==> src/rtl/adder_tree_seq.sv <==
// Row sequencer for the 16-bank adder_tree: fetch row, wait for bank data, accumulate, report.
// Optional build macro ACC_SAT_EN: accumulator saturates at 2^ACC_W-1 instead of wrapping.
module adder_tree_seq #(
  parameter int SUM_W = 12,
  parameter int ACC_W = 20,
  parameter int CNT_W = 8
) (
  input  logic             clk,
  input  logic             rst_n,
  input  logic             start_valid,
  output logic             start_ready,
  input  logic [CNT_W-1:0] start_len,
  output logic             row_req,
  output logic [CNT_W-1:0] row_addr,
  input  logic             row_vld,
  input  logic [SUM_W-1:0] tree_sum,
  output logic             res_valid,
  input  logic             res_ready,
  output logic [ACC_W-1:0] res_data,
  output logic             res_ovf,
  output logic             busy
);

  typedef enum logic [1:0] {IDLE, FETCH, WAIT, RESP} state_t;

  state_t           state;
  logic [CNT_W-1:0] cnt;
  logic [CNT_W-1:0] len;
  logic [ACC_W-1:0] acc;
  logic             ovf;

  logic [ACC_W:0]   sum_ext;
  logic             carry;
  logic [ACC_W-1:0] acc_nxt;

  // One extra bit catches the carry out of the accumulator.
  always_comb begin
    sum_ext = {1'b0, acc} + {{(ACC_W + 1 - SUM_W){1'b0}}, tree_sum};
    carry   = sum_ext[ACC_W];
`ifdef ACC_SAT_EN
    acc_nxt = (carry || ovf) ? {ACC_W{1'b1}} : sum_ext[ACC_W-1:0];
`else
    acc_nxt = sum_ext[ACC_W-1:0];
`endif
  end

  always_ff @(posedge clk or negedge rst_n) begin
    if (!rst_n) begin
      state       <= IDLE;
      cnt         <= '0;
      len         <= '0;
      acc         <= '0;
      ovf         <= 1'b0;
      start_ready <= 1'b1;
      row_req     <= 1'b0;
      res_valid   <= 1'b0;
      busy        <= 1'b0;
    end else begin
      case (state)
        IDLE: begin
          if (start_valid) begin
            len         <= start_len;
            acc         <= '0;
            ovf         <= 1'b0;
            cnt         <= '0;
            start_ready <= 1'b0;
            busy        <= 1'b1;
            if (start_len == '0) begin
              state     <= RESP;
              res_valid <= 1'b1;
            end else begin
              state     <= FETCH;
              row_req   <= 1'b1;
            end
          end
        end
        FETCH: begin
          row_req <= 1'b0;
          state   <= WAIT;
        end
        WAIT: begin
          if (row_vld) begin
            acc <= acc_nxt;
            ovf <= ovf | carry;
            cnt <= cnt + 1'b1;
            if (cnt == CNT_W'(len - 1'b1)) begin
              state     <= RESP;
              res_valid <= 1'b1;
            end else begin
              state     <= FETCH;
              row_req   <= 1'b1;
            end
          end
        end
        RESP: begin
          if (res_ready) begin
            state       <= IDLE;
            res_valid   <= 1'b0;
            busy        <= 1'b0;
            start_ready <= 1'b1;
          end
        end
        default: state <= IDLE;
      endcase
    end
  end

  // acc, ovf and cnt only move in WAIT or at accept, so they are stable in RESP.
  assign row_addr = cnt;
  assign res_data = acc;
  assign res_ovf  = ovf;

endmodule

==> config.mk <==
export PLATFORM = asap7
export DESIGN_NAME = adder_tree_seq
export DESIGN_NICKNAME = d
export VERILOG_FILES = /design/src/rtl/adder_tree_seq.sv
export SDC_FILE = /design/constraint.sdc
export NUM_CORES = 1
export LEC_CHECK = 0
export BUFFER_PORTS_ARGS = -buffer_cell BUFx2_ASAP7_75t_R
export CAP_MARGIN = 20
export CORE_UTILIZATION = 40
export CORNER = TC
export CTS_BUF_LIST = BUFx4_ASAP7_75t_R
export CTS_CLUSTER_DIAMETER = 10
export DETAILED_ROUTE_END_ITERATION = 10
export SYNTH_ARGS = -nofsm -noshare
export SYNTH_HDL_FRONTEND = slang
export SYNTH_SLANG_ARGS = --single-unit
==> constraint.sdc <==
# times in ps, capacitances in fF
create_clock -name clk -period 390 [get_ports clk]
set_input_delay 39 -clock clk [delete_from_list [all_inputs] [get_ports clk]]
set_output_delay 39 -clock clk [all_outputs]
set_load 2 [all_outputs]
After elaboration in Yosys (flattened, before gate mapping):

Index checks and enable logic that the tools add are counted.
Widths: inputs -> output; s select.

* output and inout bits: 33
* input bits: 25
* word-level logic and storage cells: 66
* register bits: 43

* add/sub/neg operators: 3
* mux-type cells: 30
* bitwise logic cells: 1
* reduce and logical (&&, ||, !) cells: 12
* equality and inequality tests: 11

Operators by type and width (count)
* $mux 20: 2
* $pmux 20 s2: 1
* $add 20x12->21: 1
* $mux 8: 2
* $pmux 8 s2: 1
* $ne 2x2->1 const B: 7
* $mux 1: 13
* $mux 2: 5
* $reduce_and 3->1: 3
* $add 8x1->8 const B: 1
* $eq 8x8->1: 1
* $logic_not 8->1: 1
* $pmux 2 s4: 1
* $sub 8x1->8 const B: 1
* $pmux 1 s2: 3
* $pmux 1 s3: 2
* $reduce_and 6->1: 1
* $reduce_bool 3->1: 2
* $reduce_and 5->1: 1
* $eq 2x2->1 const B: 2
* $reduce_bool 2->1: 2
* $eq 2x1->1 const B: 1
* $logic_not 2->1: 1
* $reduce_and 2->1: 1
* $or 1x1->1: 1

Longest topological paths before layout:

Gate-level depths: netlist of run 1.

* depth in word-level cells: 5
* depth in mapped cells: 11
* mapped depth without buffers: 11

Least setup slack after synthesis of run 1:

Ideal clock, no wire load.

* path type: flip-flop to flip-flop
* start: register acc[1], in the netlist res_data[1]
* end: register acc[13], in the netlist res_data[13]
* clock period less this slack: 362.8 ps
* arrival: 343.2 ps
* library setup time: 19.7 ps
* path slack: 27.2 ps
* path buffers: 0
* data required time: 370.3 ps
* cell stages (with the launch flop): 11
* cells stage by stage: DFFASRHQNx1 -> INVx4 -> FAx1 -> MAJx2 -> MAJx2 -> OA21x2 -> OR3x1 -> AO21x2 -> INVx1 -> AO21x1 -> OA211x2

* word-level cells in the longest chain between the ends: 3

RTL lines
* from (decl): RTL line 29 `logic [ACC_W-1:0] acc;`
* from (signal assigned): RTL line 83 `acc <= acc_nxt;`
* $add 20x12->21: RTL line 38 `sum_ext = {1'b0, acc} + {{(ACC_W + 1 - SUM_W){1'b0}}, tree_sum};`
* $mux 20: RTL line 82 `if (row_vld) begin`
* $pmux 20 s2: RTL line 59 `case (state)`

No other way between the ends. The select of a mux whose other input is x is not followed.
A chain may end at the register's enable or synchronous reset.

Worst setup path in the final report of run 1:

* start: register acc[0], in the netlist res_data[0]
* end: register acc[13], in the netlist res_data[13]

The elaborated chain is that of the path after synthesis.

==> results of run 1 <==
==> sequential cells by signal, indices dropped and copies added, names as in the netlist <==
register,flops
res_data,20
len,8
row_addr,8
state,2
busy,1
res_ovf,1
res_valid,1
row_req,1
start_ready,1
==> cells by family (layout without fill, tap and decap cells) <==
group           after synthesis  in the layout  share of synthesized area [%]
xor+xnor                     24             24                           8.52
simple gates                116            116                           23.3
buf+inv                      56            127                           6.58
flops                        43             43                           35.7
compound gates               98             98                           23.9
other cells                   1             43                         0.0958
fa+ha+maj                     6              6                           1.88
==> cells in the final DEF, fill, tap and decap left out, types with 4 or more instances in the layout <==
cell type	instances
AND2x2	22
AND3x1	28
AO21x1	37
AO221x1	6
AO22x1	4
BUFx2	64
BUFx3	8
BUFx4	6
DFFASRHQNx1	43
INVx1	37
INVx2	8
MAJx2	5
NAND2x1	16
NOR2x1	15
OA211x2	8
OA21x2	8
OAI21x1	18
OR2x2	7
OR3x1	14
TIEHIx1	43
XNOR2x2	16
XOR2x2	5
==> repair_timing <==
item	in CTS	in global routing
endpoints found under the hold margin	7	0
hold buffers	7	0
endpoints found under the setup margin	0	0
setup buffers	0	0
==> where the power goes <==
group	total (uW)	internal [uW]	leakage, uW	switching [uW]
clock network	74.6	29.7	0.000870	44.9
logic	444	219	0.0326	225
registers	221	168	0.00676	53.0
==> worst max-delay path, stage by stage, from the launching register on <==
cell         delay, ps
DFFASRHQNx1         68
INVx2               17
AND2x2              23
FAx1                25
MAJx2               38
MAJx2               30
OA21x2              27
OR3x1               33
AO21x2              35
INVx1               15
AO21x1              19
OA211x2             26
==> per-stage QoR <==
step | power [uW] | std cells | cell area, um2 | hold WS, ps | setup slack (ps)
5_1_grt | 773 | 535 | 55.2 | 9.01 | 2.99
2_1_floorplan | 587 | 386 | 47.5 | 12.3 | 27.2
3_5_place_dp | 669 | 520 | 53.9 | 57.1 | 16.5
3_3_place_gp | 666 | 520 | 53.9 | 56.9 | 22.6
6_report | 740 | 535 | 55.2 | 10.4 | 15.1
4_1_cts | 745 | 535 | 55.2 | 9.59 | 14.5
==> worst max-delay path by stage <==
| stage | end | start | cells after the start |
|---|---|---|---|
| 6_report | res_data[13] | res_data[0] | 11 |
| 5_1_grt | res_data[13] | res_data[0] | 11 |
| 4_1_cts | res_data[13] | res_data[0] | 11 |
| 3_5_place_dp | res_data[13] | res_data[0] | 11 |
| 3_3_place_gp | res_data[13] | res_data[0] | 11 |
| 2_1_floorplan | res_data[13] | res_data[1] | 10 |
==> metal layers <==
layer	part of all wire [%]	vias up	GRT usage (%)
M6	0	0	0
M3	48	156	14.0
M4	7.1	38	2.33
M7	0	-	0
M5	2.7	0	1.75
M1	-	1354	-
M2	42	1923	16.3
==> layout make-up <==
class | instances | area (um2) | share of cell area, %
clock buffer | 6 | 0.612 | 1.11
clock inverter | 2 | 0.146 | 0.264
inverter | 47 | 2.26 | 4.10
multi-input combinational | 244 | 26.3 | 47.7
sequential | 43 | 16.3 | 29.6
tap | 78 | 2.27 | 4.12
tie | 43 | 1.88 | 3.41
timing repair buffer | 72 | 5.37 | 9.73
==> results.toml, run 1 <==
[outcome]
status = "finished, final reports clean"

[timing]
fmax_ghz = 2.67
rsz0062_at_grt = "false"
report.final.slew_viol_count = 0
finalSetupTns_ps = 0
fin_crit_sh_pct = 96.1
relSlewSlack_pct = 38.8
skew_ps = 4.58
worst_pin_slew_ps = 196
fin_crit_ps = 375
hold_violations = 0
setup_viol = 0

[detailed_routing]
detail-route-antenna-nets = 0
wl_m2_um = 384
vias_per_cell = 6.49
wl_per_cell_um = 1.70
dr.pass1.iters = 4
drc = 0
num_vias = 3471
wl_m3_um = 435
dr_wl_m4_um = 65
initialDrtViolationCount = 72
postRouteWirelength_um = 911

[run]
maxCapViolCount = 0

[logic_synthesis]
netlist_instances = 344
synth_top_area_share_pct = 35.7
yosysSeqAreaShare_pct = 35.7
synthTopCellsByCount = "DFFASRHQNx1 (43), AO21x1 (37), INVx1 (37), AND3x1 (28), AND2x2 (22)"
synthTopCellsByArea = "DFFASRHQNx1 (36%), AO21x1 (7.1%), XNOR2x2 (5.6%)"
yosys_most_used_dff = "DFFASRHQNx1"
synth_area_um2 = 45.7
synth_cell_types = 41
synthArstFlopShare_pct = 100
ys_seq_elements = 43
syn_area_per_cell_um2 = 0.133
synth.most_common_cell = "DFFASRHQNx1"
synth_warnings = 1
yosysTopAreaCell = "DFFASRHQNx1"

[floorplanning]
die_h_um = 12.7
coreArea_um2 = 112
rows = 39
io_pins = 58
dieArea_um2 = 161
start_util_pct = 40.8
die_w_um = 12.7

[worst_setup_path]
worstPathMaxFanout = 6
rr_worst_depth = 11
required_ps = 431
timing.rr.start = "res_data[0]"
path_class = "register to register"
cp.arrival_ps = 416
start_kind = "register"
end_kind = "register"
r2r-end = "res_data[13]"
worst-r2r-setup-slack_ps = 15

[hold_path]
worstHoldEndpoint = "busy"
min_path_type = "input pin to register"
hold_start = "start_valid"
hold_depth = 3

[power_and_ir_drop]
p_leak_uw = 0.0402
ir_worst_vdd_v = 0.00425
p_per_area_mw_per_mm2 = 13400

[global_route]
overflow = 0
grt_max_degree = 44
grt_pass1_vias = 3317
track_usage_pct = 7.04
grt_pass1_wl_um = 1520

[placed_design]
io_buffers = 57
dp_hpwl_um = 700
routabilityCongestion = 0.532

[finish]
final_util_pct = 49.2
area_delta_synth_final_pct = 20.8
drive_gt1_share_pct = 37.2
nFillCells = 623
fin_nets = 482
num_antenna_cells = 0

[clocking]
cts_tree = "built"
clkSinkCount = 43
root_buffer = "BUFx4"
cts_resized = 0
clk_latency_ps = 58
htree_levels = 2
cts_made_buffers = 5
clock_path_buffers = 2
cts.clk_slew.worst_paths_ps = 24
(Power assumes the default switching activity.)
==> run 2: changes to the inputs <==
==> constraint.sdc (replaced) <==
# times in ps, capacitances in fF
create_clock -name clk -period 300 [get_ports clk]
set_input_delay 30 -clock clk [delete_from_list [all_inputs] [get_ports clk]]
set_output_delay 30 -clock clk [all_outputs]
set_load 2 [all_outputs]
==> results.toml, run 2 (same netlist as run 1, synthesis figures left out) <==
[finish]
drive_gt1_share_pct = 44.8
final_common_cell = "BUFx2"
area_delta_synth_final_pct = 32.6
fin_area_um2 = 60.6
largest_reg_flops = 20
fin_nets = 541
mostFrequentLayoutCells = "BUFx2 (65), BUFx3 (63), DFFASRHQNx1 (43), TIEHIx1 (43), AO21x1 (37)"
instances_no_fill = 594
num_antenna_cells = 0

[worst_setup_path]
required_ps = 341
cp.arrival_ps = 392
crit_chain = "INVx2, AND2x4, FAx1, MAJx2, MAJx2, OA21x2, OR3x1, AO21x2, INVx2, AO21x1, OA211x2"
cp_slowest_cell = "DFFASRHQNx1"
slowest_delay_ps = 68
cpLargestDelayFamily = "compound AO/OA/AOI/OAI gates"
start_kind = "register"
end_kind = "register"
r2r-end = "res_data[13]"
rr_worst_depth = 11
path_class = "register to register"
worst-path-buf-inv = 2
worstPathMaxFanout = 6
timing.rr.start = "res_data[0]"
worst-r2r-setup-slack_ps = -52

[timing]
skew_ps = 4.13
setup_viol = 17
worst_pin_slew_ps = 126
relSlewSlack_pct = 60.7
hold_violations = 0
report.final.slew_viol_count = 0
rsz0062_at_grt = "true"
setup_slack_ps = -51.8
fmax_ghz = 2.84
fin_crit_ps = 352
fin_crit_sh_pct = 117

[clocking]
clkSinkCount = 43
cts.clk_slew.worst_paths_ps = 27
clock_path_buffers = 2
cts_made_buffers = 5
root_buffer = "BUFx4"
htree_levels = 2
clk_latency_ps = 58
cts_tree = "built"

[global_route]
grt_pass1_vias = 3637
overflow = 0
track_usage_pct = 7.40
grt_max_degree = 26
grt_pass1_wl_um = 1600

[placed_design]
dp_hpwl_um = 759
place_inst = 572
routabilityCongestion = 0.538
dpl_cell_area_um2 = 58.7
io_buffers = 57

[detailed_routing]
wl_m2_um = 391
vias_per_cell = 6.20
drc = 0
detail-route-antenna-nets = 0
num_vias = 3681
postRouteWirelength_um = 951
dr_wl_m4_um = 62
wl_per_cell_um = 1.60
wl_m3_um = 472
dr.pass1.iters = 5
initialDrtViolationCount = 49

[power_and_ir_drop]
p_total_uw = 1080
p_leak_uw = 0.0489
ir_worst_vdd_v = 0.00793
p_per_area_mw_per_mm2 = 17900

[floorplanning]
rows = 39
die_h_um = 12.7
coreArea_um2 = 112
dieArea_um2 = 161
io_pins = 58
start_util_pct = 40.8
die_w_um = 12.7

[outcome]
status = "finished, violations left"
violations = "negative setup slack"

[run]
maxCapViolCount = 0

[hold_path]
min_path_type = "input pin to async pin"
run 2: cell types whose count changed in the layout (fill, tap and decap cells not counted), moves of 2 or more:
cell    delta
AND2x2     -2
AND2x4     +2
BUFx3     +55
BUFx6f     +3
INVx2      +2
run 2: layer usage:
metal / part of all wire, % / track usage [%]
M5: 2.7 / 1.67
M2: 41 / 16.6
M7: 0 / 0
M4: 6.5 / 2.11
M3: 50 / 15.5
M6: 0 / 0
run 2: power by group:
part / total (uW) / switching [uW] / internal, uW
clock: 91.4 / 57.9 / 33.4
sequential: 269 / 50.5 / 218
combinational: 722 / 336 / 387
total: 1080 / 444 / 638
run 2: stage by stage:
step                      util, %  hold slack (ps)  worst slack (ps)  setup TNS (ps)
after global placement       52.4             55.1             -43.0            -492
after detailed placement     52.4             54.9             -50.4            -560
after floorplan                 -             3.33             -47.0            -490
final                        54.1             1.40             -51.8            -556
after global routing         54.1             3.02             -64.5            -772
after CTS                    53.9             4.55             -53.5            -569
run 2: area by class of cell:
class                      count  area (um2)
inverter                      47        2.27
sequential                    43        16.3
tap                           78        2.27
clock inverter                 3       0.190
timing repair buffer         131        10.7
tie                           43        1.88
fill                         658        51.5
multi-input combinational    244        26.4
clock buffer                   5       0.510
run 2: worst max path at each step:
| stage | slack, ps | cells after the start | to | startpoint |
|---|---|---|---|---|
| floorplan | -47 | 11 | res_data[13] | res_data[0] |
| global placement | -43 | 11 | res_data[13] | res_data[0] |
| detailed placement | -50 | 11 | res_data[13] | res_data[0] |
| CTS | -53 | 11 | res_data[13] | res_data[0] |
| global route | -65 | 11 | res_data[13] | res_data[0] |
| finish | -52 | 11 | res_data[13] | res_data[0] |
run 2: what timing repair did:
item,4_1_cts,5_1_grt
setup buffers,7,3
resized for setup,0,1
setup endpoints to repair,19,20
endpoints found under the hold margin,30,0
hold buffers,8,0
pin swaps,28,17
==> run 3: changes to the inputs <==
--- a/config.mk
+++ b/config.mk
@@ -7,7 +7,7 @@
 export LEC_CHECK = 0
 export BUFFER_PORTS_ARGS = -buffer_cell BUFx2_ASAP7_75t_R
 export CAP_MARGIN = 20
-export CORE_UTILIZATION = 40
+export CORE_UTILIZATION = 35
 export CORNER = TC
 export CTS_BUF_LIST = BUFx4_ASAP7_75t_R
 export CTS_CLUSTER_DIAMETER = 10
==> results.toml, run 3 (same netlist as run 1, synthesis figures left out) <==
[outcome]
status = "finished, violations left"
violations = "negative setup slack"

[clocking]
clock_path_buffers = 2
cts.clk_slew.worst_paths_ps = 25
root_buffer = "BUFx4"
cts_tree = "built"
clkSinkCount = 43
cts_made_buffers = 5
htree_levels = 2
clk_latency_ps = 59

[worst_setup_path]
start_kind = "register"
worst-path-buf-inv = 2
end_kind = "register"
cp_slowest_cell = "DFFASRHQNx1"
worstPathMaxFanout = 6
crit_chain = "INVx2, AND2x4, FAx1, MAJx2, MAJx2, OA21x2, OR3x1, AO21x2, INVx2, AO21x1, OA211x2"
required_ps = 342
cp.arrival_ps = 391
cpLargestDelayFamily = "compound AO/OA/AOI/OAI gates"
slowest_delay_ps = 68
path_class = "register to register"

[global_route]
grt_pass1_vias = 3582
track_usage_pct = 7.05
grt_max_degree = 28
overflow = 0
grt_pass1_wl_um = 1640

[timing]
fin_crit_ps = 348
setup_slack_ps = -48.3
fin_crit_sh_pct = 116
rsz0062_at_grt = "true"
hold_violations = 0
worst_pin_slew_ps = 137
setup_viol = 18
skew_ps = 3.79
report.final.slew_viol_count = 0
fmax_ghz = 2.87
relSlewSlack_pct = 57.1

[floorplanning]
die_h_um = 13.4
die_w_um = 13.4
rows = 42
dieArea_um2 = 180
start_util_pct = 35.3
coreArea_um2 = 129
io_pins = 58

[placed_design]
dpl_cell_area_um2 = 59.0
io_buffers = 57
routabilityCongestion = 0.529
dp_hpwl_um = 779

[detailed_routing]
postRouteWirelength_um = 994
drc = 0
wl_per_cell_um = 1.65
num_vias = 3699
vias_per_cell = 6.13
detail-route-antenna-nets = 0
dr.pass1.iters = 4
initialDrtViolationCount = 85

[finish]
mostFrequentLayoutCells = "BUFx2 (65), BUFx3 (64), DFFASRHQNx1 (43), TIEHIx1 (43), AO21x1 (37)"
fin_area_um2 = 61.1
final_common_cell = "BUFx2"
num_antenna_cells = 0
area_delta_synth_final_pct = 33.8
fin_nets = 544
largest_reg_flops = 20
drive_gt1_share_pct = 45.1
final_util_pct = 47.3
nFillCells = 732

[run]
maxCapViolCount = 0

[power_and_ir_drop]
p_per_area_mw_per_mm2 = 17900
p_leak_uw = 0.0494
ir_worst_vdd_v = 0.00527

[hold_path]
min_path_type = "input pin to async pin"
## run 3: cell count changes in the layout (fill, tap and decap cells not counted), sizes merged
| cell | delta |
|---|---|
| INV | -1 |
| BUF | +4 |
## run 3: what timing repair did
item	in CTS	in global routing
endpoints found under the setup margin	20	20
hold endpoints to repair	32	0
setup buffers	4	5
hold buffers	8	0
gates resized for setup	0	3
pin swaps	3	22
## run 3: layout make-up
cell class                 count  area, um2  share of cell area [%]
timing repair buffer         134       11.1                    18.1
clock buffer                   6      0.612                    1.00
multi-input combinational    244       26.4                    43.2
clock inverter                 2      0.146                   0.239
inverter                      47       2.27                    3.72
tap                           84       2.45                    4.01
sequential                    43       16.3                    26.7
tie                           43       1.88                    3.08
## run 3: metrics by stage
stage	TNS, ps	total power [uW]	setup WS [ps]	cells	hold slack (ps)
3_3_place_gp	-492	972	-41.4	579	55.4
6_report	-537	1090	-48.3	603	2.91
4_1_cts	-588	1090	-48.9	599	2.75
5_1_grt	-730	1140	-60.4	603	1.09
2_1_floorplan	-490	765	-47.0	386	3.33
3_5_place_dp	-555	977	-46.3	579	56.1
## run 3: layer usage
metal / GRT usage (%) / wire length [um] / vias up
M1: - / - / 1480
M2: 15.1 / 389 / 2028
M3: 14.4 / 489 / 157
M4: 2.91 / 82 / 34
M5: 1.93 / 32 / 0
M6: 0 / 0 / 0
M7: 0 / 0 / -
## run 3: path summary, 6_finish.rpt
kind	start	to	slack, ps	depth (start not counted)
setup / recovery	res_data[0]	res_data[13]	-48	11
hold / removal	rst_n	res_data[15]	3	2
setup reg to reg	res_data[0]	res_data[13]	-48	11
hold reg to reg	res_valid	res_valid	56	1
max in group asynchronous	rst_n	res_data[13]	211	3
min in group clk	res_ready	state[0]	5	3
## run 3: where the power goes
part	total, uW	switching, uW	leakage (uW)	internal, uW
Combinational	725	334	0.0418	390
Sequential	272	53.4	0.00676	218
Clock	96.9	58.0	0.000870	38.9
